This design was run with modified .lib files in place of the original ASAP7 PDK's. Gate delays, capacitances and power were changed (see the excerpt below), so these are not the results of the original ASAP7. The PDK's .lef, .gds and wire RC files are unchanged.

### src/rtl/ssd_scan_if.sv
// Display-side bundle for ssd_scan: scan controls and digit data in,
// registered active-low segment/anode drive and frame pulse out.
interface ssd_scan_if #(
  parameter int DIGITS = 4
);
  logic                  ssd_en;
  logic [DIGITS*4-1:0]   ssd_din;
  logic [DIGITS-1:0]     ssd_dp_in;
  logic [6:0]            ssd_seg;
  logic                  ssd_dp;
  logic [DIGITS-1:0]     ssd_an;
  logic                  ssd_frame;

  modport master (
    output ssd_en, ssd_din, ssd_dp_in,
    input  ssd_seg, ssd_dp, ssd_an, ssd_frame
  );

  modport slave (
    input  ssd_en, ssd_din, ssd_dp_in,
    output ssd_seg, ssd_dp, ssd_an, ssd_frame
  );
endinterface

### src/rtl/ssd_scan.sv
// Multiplexed hex seven-segment scanner with per-frame digit snapshot.
// Optional leading-zero blanking is enabled by defining SSD_LZ_BLANK_EN.
module ssd_scan #(
  parameter int DIGITS      = 4,
  parameter int REFRESH_DIV = 100000
) (
  input  logic       ssd_clk,
  input  logic       ssd_rst,
  ssd_scan_if.slave  bus
);
  localparam int IW = (DIGITS > 1) ? $clog2(DIGITS) : 1;
  localparam int PW = (REFRESH_DIV > 1) ? $clog2(REFRESH_DIV) : 1;
  localparam logic [IW-1:0] IDX_LAST = IW'(DIGITS - 1);
  localparam logic [PW-1:0] PRE_LAST = PW'(REFRESH_DIV - 1);

  logic                 en_q;
  logic [PW-1:0]        presc_q, presc_nxt;
  logic [IW-1:0]        idx_q, idx_nxt;
  logic [DIGITS*4-1:0]  snap_din_q;
  logic [DIGITS-1:0]    snap_dp_q;
  logic                 snap_ld;
  logic [6:0]           seg_q, seg_nxt;
  logic                 dp_q, dp_nxt;
  logic [DIGITS-1:0]    an_q, an_nxt;
  logic                 frame_q, frame_nxt;
  logic                 run, tc, wrap;
  logic [3:0]           digit_sel;
  logic                 dp_sel;
  logic                 lz_sel;
  logic [DIGITS-1:0]    lz_blank;

  function automatic logic [6:0] seg_decode(input logic [3:0] d);
    case (d)
      4'h0: seg_decode = 7'b1000000;
      4'h1: seg_decode = 7'b1111001;
      4'h2: seg_decode = 7'b0100100;
      4'h3: seg_decode = 7'b0110000;
      4'h4: seg_decode = 7'b0011001;
      4'h5: seg_decode = 7'b0010010;
      4'h6: seg_decode = 7'b0000010;
      4'h7: seg_decode = 7'b1111000;
      4'h8: seg_decode = 7'b0000000;
      4'h9: seg_decode = 7'b0010000;
      4'hA: seg_decode = 7'b0001000;
      4'hB: seg_decode = 7'b0000011;
      4'hC: seg_decode = 7'b1000110;
      4'hD: seg_decode = 7'b0100001;
      4'hE: seg_decode = 7'b0000110;
      default: seg_decode = 7'b0001110;
    endcase
  endfunction

`ifdef SSD_LZ_BLANK_EN
  logic lz_zero;
  // A digit is a leading zero only if every digit from it upward is zero.
  always_comb begin
    lz_blank = '0;
    lz_zero  = 1'b1;
    for (int k = DIGITS - 1; k >= 1; k--) begin
      lz_zero     = lz_zero & (snap_din_q[4*k +: 4] == 4'h0);
      lz_blank[k] = lz_zero & ~snap_dp_q[k];
    end
  end
`else
  always_comb begin
    lz_blank = '0;
  end
`endif

  always_comb begin
    digit_sel = '0;
    dp_sel    = 1'b0;
    lz_sel    = 1'b0;
    for (int k = 0; k < DIGITS; k++) begin
      if (idx_q == IW'(k)) begin
        digit_sel = snap_din_q[4*k +: 4];
        dp_sel    = snap_dp_q[k];
        lz_sel    = lz_blank[k];
      end
    end
  end

  // Scanning starts one clock after enable is seen, so the first digit-0 dwell is full length.
  always_comb begin
    run       = bus.ssd_en & en_q;
    tc        = (presc_q == PRE_LAST);
    wrap      = tc & (idx_q == IDX_LAST);
    presc_nxt = '0;
    idx_nxt   = '0;
    snap_ld   = 1'b1;
    frame_nxt = 1'b0;
    an_nxt    = '1;
    seg_nxt   = '1;
    dp_nxt    = 1'b1;
    if (run) begin
      presc_nxt = tc ? '0 : presc_q + PW'(1);
      if (tc) begin
        idx_nxt = (idx_q == IDX_LAST) ? '0 : idx_q + IW'(1);
      end else begin
        idx_nxt = idx_q;
      end
      snap_ld   = wrap;
      frame_nxt = wrap;
      if (!lz_sel) begin
        an_nxt  = ~(DIGITS'(1) << idx_q);
        seg_nxt = seg_decode(digit_sel);
        dp_nxt  = ~dp_sel;
      end
    end
  end

  always_ff @(posedge ssd_clk or posedge ssd_rst) begin
    if (ssd_rst) begin
      en_q       <= 1'b0;
      presc_q    <= '0;
      idx_q      <= '0;
      snap_din_q <= '0;
      snap_dp_q  <= '0;
      seg_q      <= '1;
      dp_q       <= 1'b1;
      an_q       <= '1;
      frame_q    <= 1'b0;
    end else begin
      en_q    <= bus.ssd_en;
      presc_q <= presc_nxt;
      idx_q   <= idx_nxt;
      if (snap_ld) begin
        snap_din_q <= bus.ssd_din;
        snap_dp_q  <= bus.ssd_dp_in;
      end
      seg_q   <= seg_nxt;
      dp_q    <= dp_nxt;
      an_q    <= an_nxt;
      frame_q <= frame_nxt;
    end
  end

  assign bus.ssd_seg   = seg_q;
  assign bus.ssd_dp    = dp_q;
  assign bus.ssd_an    = an_q;
  assign bus.ssd_frame = frame_q;
endmodule

### src/flat_wrapper.sv
// flat-port wrapper written by rule: the top's interface ports become plain ports
module ssd_scan_flat 
#(
  parameter int DIGITS      = 4,
  parameter int REFRESH_DIV = 100000
)
  (ssd_clk, ssd_rst, bus_ssd_en, bus_ssd_din, bus_ssd_dp_in, bus_ssd_seg, bus_ssd_dp, bus_ssd_an, bus_ssd_frame);
  ssd_scan_if #(.DIGITS(DIGITS)) bus_i ();
  input  logic ssd_clk;
  input  logic ssd_rst;
  input wire logic [$bits(bus_i.ssd_en)-1:0] bus_ssd_en;
  input wire logic [$bits(bus_i.ssd_din)-1:0] bus_ssd_din;
  input wire logic [$bits(bus_i.ssd_dp_in)-1:0] bus_ssd_dp_in;
  output wire logic [$bits(bus_i.ssd_seg)-1:0] bus_ssd_seg;
  output wire logic [$bits(bus_i.ssd_dp)-1:0] bus_ssd_dp;
  output wire logic [$bits(bus_i.ssd_an)-1:0] bus_ssd_an;
  output wire logic [$bits(bus_i.ssd_frame)-1:0] bus_ssd_frame;
  assign bus_i.ssd_en = bus_ssd_en;
  assign bus_i.ssd_din = bus_ssd_din;
  assign bus_i.ssd_dp_in = bus_ssd_dp_in;
  assign bus_ssd_seg = bus_i.ssd_seg;
  assign bus_ssd_dp = bus_i.ssd_dp;
  assign bus_ssd_an = bus_i.ssd_an;
  assign bus_ssd_frame = bus_i.ssd_frame;
  ssd_scan #(.DIGITS(DIGITS), .REFRESH_DIV(REFRESH_DIV)) u_core (.ssd_clk(ssd_clk), .ssd_rst(ssd_rst), .bus(bus_i));
endmodule
### config.mk
export PLATFORM = asap7
export DESIGN_NAME = ssd_scan_flat
export DESIGN_NICKNAME = d
export VERILOG_FILES = /design/src/rtl/ssd_scan_if.sv /design/src/rtl/ssd_scan.sv /design/src/flat_wrapper.sv
export SDC_FILE = /design/constraint.sdc
export NUM_CORES = 1
export LEC_CHECK = 0
export BUFFER_PORTS_ARGS = -buffer_cell BUFx2_ASAP7_75t_R
export CAP_MARGIN = 10
export CORE_MARGIN = 1.2
export CORE_UTILIZATION = 53
export CORNER = TC
export CTS_BUF_LIST = BUFx4_ASAP7_75t_R BUFx8_ASAP7_75t_R
export DETAILED_ROUTE_END_ITERATION = 16
export GPL_TIMING_DRIVEN = 0
export PLACE_DENSITY = 0.72
export SLEW_MARGIN = 5
export SYNTH_ARGS = -nofsm -noshare
export SYNTH_HDL_FRONTEND = slang
export SYNTH_SLANG_ARGS = --single-unit
export TC_NLDM_LIB_FILES = /design/modified/asap7sc7p5t_AO_RVT_TT_nldm_211120.lib /design/modified/asap7sc7p5t_INVBUF_RVT_TT_nldm_220122.lib /design/modified/asap7sc7p5t_OA_RVT_TT_nldm_211120.lib /design/modified/asap7sc7p5t_SIMPLE_RVT_TT_nldm_211120.lib /design/modified/asap7sc7p5t_SEQ_RVT_TT_nldm_220123.lib
### constraint.sdc
# times in ps, capacitances in fF
create_clock -name ssd_clk -period 450 [get_ports ssd_clk]
set_input_delay 22.5 -clock ssd_clk [delete_from_list [all_inputs] [get_ports ssd_clk]]
set_output_delay 22.5 -clock ssd_clk [all_outputs]
set_load 5 [all_outputs]
### asap7_excerpts/config.mk
# From asap7/config.mk (excerpt)
# A value set with ?= is a default, which the design's own settings replace.
export DONT_USE_CELLS          = *x1p*_ASAP7* *xp*_ASAP7*
export DONT_USE_CELLS          += SDF* ICG*
export IO_PLACER_H             ?= M4
export IO_PLACER_V             ?= M5
export MIN_ROUTING_LAYER       ?= M2
export MIN_CLK_ROUTING_LAYER   ?= M4
export MAX_ROUTING_LAYER       ?= M7
### asap7_excerpts/tech.lef
# From asap7/lef/asap7_tech_1x_201209.lef (excerpt)
LAYER M2
  TYPE ROUTING ;
  DIRECTION HORIZONTAL ;
  WIDTH 0.018 ;
  PITCH 0.045 0.036 ;
END M2
LAYER M3
  TYPE ROUTING ;
  DIRECTION VERTICAL ;
  PITCH 0.036 ;
  WIDTH 0.018 ;
END M3
LAYER M4
  TYPE ROUTING ;
  DIRECTION HORIZONTAL ;
  PITCH 0.048 ;
  WIDTH 0.024 ;
END M4
LAYER M5
  TYPE ROUTING ;
  DIRECTION VERTICAL ;
  PITCH 0.048 ;
  WIDTH 0.024 ;
END M5
LAYER M6
  TYPE ROUTING ;
  DIRECTION HORIZONTAL ;
  PITCH 0.064 ;
  WIDTH 0.032 ;
END M6
LAYER M7
  TYPE ROUTING ;
  DIRECTION VERTICAL ;
  PITCH 0.064 ;
  WIDTH 0.032 ;
  TYPE ROUTING ;
  DIRECTION VERTICAL ;
END M7
# From asap7/lef/asap7sc7p5t_28_R_1x_220121a.lef (excerpt)
SITE asap7sc7p5t
  CLASS CORE ;
  SIZE 0.054 BY 0.270 ;
END asap7sc7p5t
### asap7_excerpts/setRC.tcl
# From asap7/setRC.tcl (excerpt)
# kohm/um and fF/um, for estimates until the routed wires are extracted.
set_layer_rc -layer M2 -resistance 4.62311E-02 -capacitance 1.84542E-01
set_layer_rc -layer M3 -resistance 3.63251E-02 -capacitance 1.53955E-01
set_layer_rc -layer M4 -resistance 2.03083E-02 -capacitance 1.89434E-01
set_layer_rc -layer M5 -resistance 1.93005E-02 -capacitance 1.71593E-01
set_layer_rc -layer M6 -resistance 1.18619E-02 -capacitance 1.76146E-01
set_layer_rc -layer M7 -resistance 1.25311E-02 -capacitance 1.47030E-01
set_wire_rc -signal -resistance 3.23151E-02 -capacitance 1.73323E-01
set_wire_rc -clock -resistance 5.13971E-02 -capacitance 1.44549E-01
### asap7_excerpts/modified/cells.lib
/* modified .lib (not the original values) */
/* Excerpt of the modified library that the flow read. Cells: for some kinds of gate, the type with
   the most instances after synthesis. It also covers part of the worst setup path after layout.
   Some of that path's arcs have their delay table, with only the index points near the path's slews
   and loads. Of an arc's conditions, only those that set its delay on the path are kept. The other
   tables are samples, cut to their first index points. Units and nominal conditions, the same in
   each file, are given once. Everything else is left out. */
/* /design/modified/asap7sc7p5t_AO_RVT_TT_nldm_211120.lib (modified) */
library (asap7sc7p5t_AO_RVT_TT_nldm_211120) {
  delay_model : table_lookup;
  capacitive_load_unit (1,ff);
  leakage_power_unit : "1pW";
  time_unit : "1ps";
  voltage_unit : "1V";
  nom_voltage : 0.7;
  lu_table_template (delay_template_7x7_x1) {
    variable_1 : input_net_transition;
    variable_2 : total_output_net_capacitance;
  }
  cell (AO211x2_ASAP7_75t_R) {
    area : 0.23328;
    leakage_power () {
      value : 112.659;
    }
    pin (Y) {
      direction : output;
      function : "(A1 * A2) + (B) + (C)";
      timing () {
        related_pin : "A1";
        timing_sense : positive_unate;
        timing_type : combinational;
        cell_rise (delay_template_7x7_x1) {
          index_1 ("5, 10");
          index_2 ("1.44, 2.88, 5.76");
          values ( \
            "32.0197, 36.6266, 44.4773", \
            "33.6445, 38.2785, 46.1313" \
          );
        }
      }
    }
    pin (A1) {
      direction : input;
      capacitance : 0.949885;
    }
    pin (A2) {
      direction : input;
      capacitance : 0.89501;
    }
    pin (B) {
      direction : input;
      capacitance : 0.861141;
    }
    pin (C) {
      direction : input;
      capacitance : 0.902862;
    }
  }
}
/* /design/modified/asap7sc7p5t_INVBUF_RVT_TT_nldm_220122.lib (modified) */
library (asap7sc7p5t_INVBUF_RVT_TT_nldm_211120) {
  lu_table_template (delay_template_7x7_x1) {
    variable_1 : input_net_transition;
    variable_2 : total_output_net_capacitance;
  }
  cell (BUFx2_ASAP7_75t_R) {
    area : 0.0729;
    leakage_power () {
      value : 76.3986;
    }
    pin (Y) {
      direction : output;
      function : "A";
      timing () {
        related_pin : "A";
        timing_sense : positive_unate;
        timing_type : combinational;
        cell_rise (delay_template_7x7_x1) {
          index_1 ("5, 10");
          index_2 ("1.44, 2.88");
          values ( \
            "12.8543, 15.371", \
            "14.2036, 16.6675" \
          );
        }
      }
    }
    pin (A) {
      direction : input;
      capacitance : 0.454137;
    }
  }
  cell (INVx1_ASAP7_75t_R) {
    area : 0.04374;
    leakage_power () {
      value : 33.2532;
    }
    pin (Y) {
      direction : output;
      function : "!A";
      timing () {
        related_pin : "A";
        timing_sense : negative_unate;
        timing_type : combinational;
        cell_rise (delay_template_7x7_x1) {
          index_1 ("5, 10, 20");
          index_2 ("0.72, 1.44, 2.88");
          values ( \
            "7.66694, 10.9238, 17.2888", \
            "9.65629, 12.8936, 19.2173", \
            "12.8685, 16.9481, 23.4927" \
          );
        }
      }
    }
    pin (A) {
      direction : input;
      capacitance : 0.632327;
    }
  }
}
/* /design/modified/asap7sc7p5t_OA_RVT_TT_nldm_211120.lib (modified) */
library (asap7sc7p5t_OA_RVT_TT_nldm_211120) {
  lu_table_template (delay_template_7x7_x1) {
    variable_1 : input_net_transition;
    variable_2 : total_output_net_capacitance;
  }
  power_lut_template (power_template_7x7_x1) {
    variable_1 : input_transition_time;
    variable_2 : total_output_net_capacitance;
  }
  cell (OA21x2_ASAP7_75t_R) {
    area : 0.10206;
    leakage_power () {
      value : 80.0199;
    }
    pin (Y) {
      direction : output;
      function : "(A1 * B) + (A2 * B)";
      timing () {
        related_pin : "A1";
        timing_sense : positive_unate;
        timing_type : combinational;
        cell_rise (delay_template_7x7_x1) {
          index_1 ("5, 10, 20");
          index_2 ("1.44, 2.88, 5.76");
          values ( \
            "18.7211, 21.9943, 27.6755", \
            "20.0709, 23.3419, 29.0161", \
            "23.009, 26.2303, 31.9145" \
          );
        }
      }
      internal_power () {
        related_pin : "B";
        when : "(!A1 * A2)";
        rise_power (power_template_7x7_x1) {
          index_1 ("5, 10");
          index_2 ("1.44, 2.88");
          values ( \
            "0.0978302, 0.102558", \
            "0.0957446, 0.10033" \
          );
        }
      }
    }
    pin (A1) {
      direction : input;
      capacitance : 0.4382;
    }
    pin (A2) {
      direction : input;
      capacitance : 0.462064;
    }
    pin (B) {
      direction : input;
      capacitance : 0.452397;
    }
  }
}
/* /design/modified/asap7sc7p5t_SIMPLE_RVT_TT_nldm_211120.lib (modified) */
library (asap7sc7p5t_SIMPLE_RVT_TT_nldm_211120) {
  lu_table_template (delay_template_7x7_x1) {
    variable_1 : input_net_transition;
    variable_2 : total_output_net_capacitance;
  }
  power_lut_template (power_template_7x7_x1) {
    variable_1 : input_transition_time;
    variable_2 : total_output_net_capacitance;
  }
  cell (AND2x2_ASAP7_75t_R) {
    area : 0.08748;
    leakage_power () {
      value : 119.829;
    }
    pin (Y) {
      direction : output;
      function : "(A * B)";
      timing () {
        related_pin : "B";
        timing_sense : positive_unate;
        timing_type : combinational;
        cell_rise (delay_template_7x7_x1) {
          index_1 ("5, 10");
          index_2 ("1.44, 2.88");
          values ( \
            "16.867, 20.0097", \
            "18.3065, 21.4432" \
          );
        }
      }
    }
    pin (A) {
      direction : input;
      capacitance : 0.367328;
    }
    pin (B) {
      direction : input;
      capacitance : 0.400005;
    }
  }
  cell (MAJx2_ASAP7_75t_R) {
    area : 0.13122;
    leakage_power () {
      value : 167.145;
    }
    pin (Y) {
      direction : output;
      function : "(A * B) + (A * C) + (B * C)";
      timing () {
        related_pin : "A";
        timing_sense : positive_unate;
        timing_type : combinational;
        cell_rise (delay_template_7x7_x1) {
          index_1 ("5, 10, 20");
          index_2 ("1.44, 2.88");
          values ( \
            "17.4452, 20.5408", \
            "18.6327, 21.7222", \
            "21.2367, 24.3141" \
          );
        }
      }
    }
    pin (A) {
      direction : input;
      capacitance : 0.639451;
    }
    pin (B) {
      direction : input;
      capacitance : 1.20665;
    }
    pin (C) {
      direction : input;
      capacitance : 1.02614;
    }
  }
  cell (NAND2x1_ASAP7_75t_R) {
    area : 0.08748;
    leakage_power () {
      value : 73.9008;
    }
    pin (Y) {
      direction : output;
      function : "(!A) + (!B)";
      timing () {
        related_pin : "A";
        timing_sense : negative_unate;
        timing_type : combinational;
        cell_rise (delay_template_7x7_x1) {
          index_1 ("5, 10");
          index_2 ("0.72, 1.44");
          values ( \
            "9.54693, 12.274", \
            "11.1251, 13.9417" \
          );
        }
      }
      internal_power () {
        related_pin : "B";
        rise_power (power_template_7x7_x1) {
          index_1 ("5, 10, 20");
          index_2 ("0.72, 1.44");
          values ( \
            "0.139604, 0.145158", \
            "0.134112, 0.138463", \
            "0.128679, 0.13199" \
          );
        }
      }
    }
    pin (A) {
      direction : input;
      capacitance : 0.831754;
    }
    pin (B) {
      direction : input;
      capacitance : 0.831878;
    }
  }
  cell (NOR2x1_ASAP7_75t_R) {
    area : 0.08748;
    leakage_power () {
      value : 41.852;
    }
    pin (Y) {
      direction : output;
      function : "(!A * !B)";
      timing () {
        related_pin : "A";
        timing_sense : negative_unate;
        timing_type : combinational;
        cell_rise (delay_template_7x7_x1) {
          index_1 ("5, 10");
          index_2 ("0.72, 1.44, 2.88");
          values ( \
            "11.0154, 14.3454, 20.9054", \
            "12.8, 16.1562, 22.7504" \
          );
        }
      }
    }
    pin (A) {
      direction : input;
      capacitance : 1.01137;
    }
    pin (B) {
      direction : input;
      capacitance : 1.02735;
    }
  }
  cell (OR3x1_ASAP7_75t_R) {
    area : 0.08748;
    leakage_power () {
      value : 46.4297;
    }
    pin (Y) {
      direction : output;
      function : "(A) + (B) + (C)";
    }
    pin (A) {
      direction : input;
      capacitance : 0.425886;
    }
    pin (B) {
      direction : input;
      capacitance : 0.398205;
    }
    pin (C) {
      direction : input;
      capacitance : 0.398411;
    }
  }
  cell (OR5x1_ASAP7_75t_R) {
    area : 0.11664;
    pin (Y) {
      direction : output;
      function : "(A) + (B) + (C) + (D) + (E)";
      timing () {
        related_pin : "D";
        timing_sense : positive_unate;
        timing_type : combinational;
        cell_fall (delay_template_7x7_x1) {
          index_1 ("20, 40");
          index_2 ("0.72, 1.44, 2.88");
          values ( \
            "45.4545, 49.754, 56.6689", \
            "48.8263, 53.1383, 60.033" \
          );
        }
      }
    }
    pin (A) {
      direction : input;
      capacitance : 0.371996;
    }
    pin (B) {
      direction : input;
      capacitance : 0.33816;
    }
    pin (C) {
      direction : input;
      capacitance : 0.336964;
    }
    pin (D) {
      direction : input;
      capacitance : 0.337418;
    }
    pin (E) {
      direction : input;
      capacitance : 0.36428;
    }
  }
  cell (TIEHIx1_ASAP7_75t_R) {
    area : 0.04374;
    leakage_power () {
      value : 0.745308;
    }
    pin (H) {
      direction : output;
      function : "1";
    }
  }
  cell (XOR2x2_ASAP7_75t_R) {
    area : 0.16038;
    leakage_power () {
      value : 102.897;
    }
    pin (Y) {
      direction : output;
      function : "(A * !B) + (!A * B)";
      timing () {
        related_pin : "B";
        timing_sense : negative_unate;
        timing_type : combinational;
        when : "A";
        cell_rise (delay_template_7x7_x1) {
          index_1 ("10, 20, 40");
          index_2 ("1.44, 2.88");
          values ( \
            "38.0451, 42.2527", \
            "41.8907, 46.0977", \
            "48.4134, 52.6935" \
          );
        }
      }
    }
    pin (A) {
      direction : input;
      capacitance : 0.966879;
    }
    pin (B) {
      direction : input;
      capacitance : 1.02063;
    }
  }
}
/* /design/modified/asap7sc7p5t_SEQ_RVT_TT_nldm_220123.lib (modified) */
library (asap7sc7p5t_SEQ_RVT_TT_nldm_220123) {
  lu_table_template (delay_template_7x7) {
    variable_1 : input_net_transition;
    variable_2 : total_output_net_capacitance;
  }
  power_lut_template (passive_power_template_7x1) {
    variable_1 : input_transition_time;
  }
  cell (DFFASRHQNx1_ASAP7_75t_R) {
    area : 0.37908;
    leakage_power () {
      value : 227.958;
    }
    pin (QN) {
      direction : output;
      function : "IQN";
      timing () {
        related_pin : "CLK";
        timing_sense : non_unate;
        timing_type : rising_edge;
        cell_fall (delay_template_7x7) {
          index_1 ("20, 40");
          index_2 ("2.88, 5.76");
          values ( \
            "96.1672, 114.031", \
            "103.705, 121.575" \
          );
        }
      }
    }
    pin (CLK) {
      direction : input;
      capacitance : 0.425867;
      internal_power () {
        when : "(!D * !RESETN * !SETN * !QN)";
        rise_power (passive_power_template_7x1) {
          index_1 ("5, 10, 20");
          values ( \
            "0.208271, 0.206004, 0.202198" \
          );
        }
      }
    }
    pin (D) {
      direction : input;
      capacitance : 0.516745;
    }
    pin (RESETN) {
      direction : input;
      capacitance : 0.680607;
    }
    pin (SETN) {
      direction : input;
      capacitance : 0.993094;
    }
    ff (IQN,IQNN) {
      clear : "!SETN";
      clocked_on : "CLK";
      next_state : "!D";
      preset : "!RESETN";
    }
  }
}
(results with the modified .lib)
* Cells and area after synthesis, for the excerpt's cell types *
cells by type
  library cell      number  total area (µm²)
  DFFASRHQNx1       53      20.091
  NAND2x1           37      3.237
  OA21x2            21      2.143
  INVx1             21      0.919
  AND2x2            17      1.487
  BUFx2             15      1.094
  OR3x1             11      0.962
  AO211x2           9       2.100
  XOR2x2            4       0.642
  OR5x1             4       0.467
  NOR2x1            2       0.175
  MAJx2             1       0.131
  TIEHIx1           1       0.044
  other types (18)  67      7.932
  total             263     41.422

* Cell delays on the worst setup path of the routed design *
Loads are pin plus wire capacitance. Wire resistance can move a delay away from a plain table lookup.

start of the path
  kind = register to register
  launch clock arrival = 42.4 ps

arcs
  library cell  arc      edges       wire delay to the input (ps)  input transition (ps)  fanout  output load (fF)  arc delay (ps)  arrival at the output (ps)
  DFFASRHQNx1   CLK->QN  rise->fall  0.0                           22.2                   6       4.38              106.0           148.4
  OR4x1         A->Y     fall->fall  0.5                           66.7                   5       3.03              54.9            203.8
  OR5x1         D->Y     fall->fall  0.5                           30.1                   4       2.51              56.4            260.7
  OR5x1         E->Y     fall->fall  0.4                           28.7                   2       2.12              54.8            316.0
  XOR2x2        B->Y     fall->rise  0.2                           26.2                   1       0.46              41.0            357.2
  AND2x2        B->Y     rise->rise  0.0                           9.8                    1       0.86              17.0            374.2

at the end point
  arrival time = 374.3 ps
  required time = 472.7 ps
  setup slack = 98.4 ps

(results with the modified .lib)
==> metrics.md <==
| Metric | Value |
|---|---|
| Dpl cells | `between 400 and 500` |
| Clock transition at path regs | `around 22 ps` |
| Slew Limit Fails | `0` |
| Area Overhead vs Synth | `27.5%` |
| Max transition margin | `slightly below 80%` |
| Reg2reg setup slack | `a little under 100 ps` |
| Dpl cell area | `between 40 and 50 um^2` |
| Tcrit/Tclk final | `78.1%` |
| GPL Wtd Cong | `approximately 0.55` |
| Initial Utilization | `54.8%` |
| First-pass GRT wire length | `about 1200 um` |
| Worst slew pin tran | `slightly above 70 ps` |
| DR pass1 iterations | `4` |
| Fin Setup TNS | `0 ps` |
| Outcome | `complete, no violations` |
| Final WS setup | `about 98 ps` |
| #FFs+latches synth | `53` |
| Core area | `roughly 76 um^2` |
| Critical Path RT | `473 ps` |
| Clk sink count | `53` |
| Worst r2r src | `u_core.presc_q[0]$_DFF_PP0_` |
| Final setup fails | `0` |
| DP HPWL | `roughly 520 um` |
| F_max | `roughly 2.8 GHz` |
| 1st-iter DRT viols | `72` |
| Layer with the highest usage | `M2` |
| Hold WC Path Type | `in -> async` |
| Core Rows | `32` |
| Dpl ws | `approximately 110 ps` |
| Ys flop type | `DFFASRHQNx1` |
| Fin util | `between 60 and 70%` |
| Post-Syn Area per Cell | `0.157 um^2` |
| Fillers | `between 400 and 500` |
| CTS buffer count | `5` |
| Routed wire length per instance | `between 1.5 and 2 um` |
| Average vias per placed instance | `6.06` |
| Final wirelength | `approximately 710 um` |
| Diode count | `0` |
| Root Driver | `BUFx4` |
| Post-synth ARST share | `between 90% and 100%` |
| Lkg Pwr | `roughly 23 nW` |
| Layout Nets | `~430` |
| RSZ-0062 raised after global routing | `false` |
| M3 GRT Util | `14.7%` |
| CTS-repair resized insts | `0` |
| Total number of vias | `between 2,000 and 3,000` |
| GRT overflow | `0` |
| Worst path arrival time | `374 ps` |
| Fin Hold WS | `2.14 ps` |
| Design area | `about 53 um^2` |
| M2 usage | `about 16%` |
| Io pins | `36` |
| Fin cells | `around 470` |
| Number of global-route vias before repair | `around 2,700` |
| Proportion of layout cells with a drive suffix above 1 | `44.0%` |
| Count of different cell masters after synthesis | `31` |
| Critical path type | `reg -> reg` |
| M4 usage | `under 10%` |
| CP Max Fanout | `6` |
| Reg-to-reg endpoint | `u_core.presc_q[16]$_DFF_PP0_` |
| Final min period | `352 ps` |
| Die W | `between 10 and 15 um` |
| Overall power | `between 0.15 and 0.2 mW` |
| Tot GR Track Use | `~7.3%` |
| Number of remaining DRC errors | `0` |
| Final Hold Viols | `0` |
| Yosys warns | `1` |
| Post-synthesis sequential area ratio | `around half` |
| Worst skew pair latency | `roughly 43 ps` |
| Synth Instances | `263` |
| Die area | `approximately 130 um^2` |
| Post-Synthesis Cell Area | `between 40 and 50 um^2` |
| Worst R2R Path Depth | `5` |
| CTS tree | `built` |
| Die Ht | `around 11 um` |
| Clock Path Buffers | `2` |
| Largest net degree at the start of global routing | `29` |
| Crit. End Element | `flop` |
| Post-route ant nets | `0` |
| Peak VDD IR | `roughly 1.9 mV` |
| Fin Clk Skew | `roughly 3.5 ps` |
| Max-Cap Viols | `0` |
| PortBufs | `35` |
| PD cells | `approximately 3800 nW/um^2` |
| H-tree depth | `2` |
| Startpoint Class | `flop` |
==> worst max-delay path, cell delays in order (launching register included) <==
cell	delay, ps
DFFASRHQNx1	106
OR4x1	55
OR5x1	56
OR5x1	55
XOR2x2	41
AND2x2	17
==> layer usage <==
metal | wire length, um | share of wire (%) | vias to the layer above
M1 | - | - | 1132
M2 | 278 | 39 | 1573
M3 | 341 | 48 | 125
M4 | 72 | 10 | 13
M5 | 17 | 2.4 | 0
M6 | 0 | 0 | 0
M7 | 0 | 0 | -
==> cells in the mapped netlist, types with 2 or more instances <==
library cell / count / area [um^2]
AND2x2: 17 / 1.49
AND3x1: 13 / 1.14
AO211x2: 9 / 2.10
AO21x1: 2 / 0.175
AO221x1: 5 / 0.729
AOI211x1: 8 / 1.40
BUFx2: 15 / 1.09
BUFx3: 3 / 0.262
DFFASRHQNx1: 53 / 20.1
INVx1: 21 / 0.919
NAND2x1: 37 / 3.24
NOR2x1: 2 / 0.175
OA211x2: 6 / 0.700
OA21x2: 21 / 2.14
OAI21x1: 8 / 0.933
OR2x2: 5 / 0.437
OR3x1: 11 / 0.962
OR4x1: 6 / 0.612
OR5x1: 4 / 0.467
XNOR2x2: 3 / 0.481
XOR2x2: 4 / 0.642
==> worst max-delay path by stage <==
stage                                startpoint                           end  slack (ps)  depth (start not counted)
floorplan           u_core.presc_q[0]$_DFF_PP0_  u_core.presc_q[16]$_DFF_PP0_         122                          5
global placement    u_core.presc_q[0]$_DFF_PP0_  u_core.presc_q[16]$_DFF_PP0_         107                          5
detailed placement  u_core.presc_q[0]$_DFF_PP0_  u_core.presc_q[16]$_DFF_PP0_         105                          5
CTS                 u_core.presc_q[0]$_DFF_PP0_  u_core.presc_q[16]$_DFF_PP0_         100                          5
global route        u_core.presc_q[0]$_DFF_PP0_  u_core.presc_q[16]$_DFF_PP0_          90                          5
finish              u_core.presc_q[0]$_DFF_PP0_  u_core.presc_q[16]$_DFF_PP0_          98                          5
==> area by class of cell <==
| class | count | area (um^2) | area share, % |
|---|---|---|---|
| flip-flops and latches | 53 | 20.1 | 38.0 |
| inverters | 22 | 1.01 | 1.90 |
| multi-input cells | 169 | 18.9 | 35.9 |
| clock buffers | 5 | 0.510 | 0.966 |
| plain buffers | 18 | 1.36 | 2.57 |
| repair buffers | 82 | 6.47 | 12.3 |
| well taps | 64 | 1.87 | 3.53 |
| tie cells | 53 | 2.32 | 4.39 |
| clock inverters | 3 | 0.262 | 0.497 |
==> cells in the final DEF, fill, tap and decap left out, types with 2 or more instances in the layout <==
cell type,netlist,routed
NAND2x1,37,37
OR2x2,5,5
DFFASRHQNx1,53,53
BUFx4,0,5
AO221x1,5,5
BUFx2,15,95
NOR2x1,2,2
OR5x1,4,4
TIEHIx1,1,53
OA211x2,6,6
AOI211x1,8,8
OR4x1,6,6
AND2x2,17,17
INVx1,21,20
XOR2x2,4,4
BUFx16f,0,2
AO211x2,9,9
BUFx3,3,3
OAI21x1,8,8
INVx4,0,3
AND3x1,13,13
AO21x1,2,2
XNOR2x2,3,3
OA21x2,21,21
OR3x1,11,11
==> where the power goes <==
group	internal (mW)	leakage, nW	switching (mW)	total [mW]
clock network	0.0203	0.534	0.0439	0.0642
logic	0.0204	15.2	0.0247	0.0452
registers	0.0845	7.19	0.00462	0.0892
total	0.125	23.0	0.0733	0.199
==> timing repair <==
action | 4_1_cts | 5_1_grt
hold buffers | 41 | 4
setup buffers | 0 | 0
endpoints found under the hold margin | 48 | 4
==> sequential cells by signal (all words and copies together), names as in the netlist <==
| signal | flops |
|---|---|
| u_core.presc_q | 17 |
| u_core.snap_din_q | 16 |
| u_core.bus.ssd_seg | 7 |
| u_core.bus.ssd_an | 4 |
| u_core.snap_dp_q | 4 |
| u_core.idx_q | 2 |
| u_core.bus.ssd_dp | 1 |
| u_core.bus.ssd_frame | 1 |
| u_core.en_q | 1 |
==> kinds of logic (layout without fill, tap and decap cells) <==
family / Yosys count / count (layout) / synth area share [%]
buffers and inverters: 40 / 130 / 5.67
DFF: 53 / 53 / 48.5
adders and majority gates: 1 / 1 / 0.317
other: 1 / 53 / 0.106
AOI/OAI and AO/OA: 64 / 64 / 21.5
and+or+nand+nor: 97 / 97 / 21.2
xor gates and xnor gates: 7 / 7 / 2.71
Power figures use the tool's default switching activity.
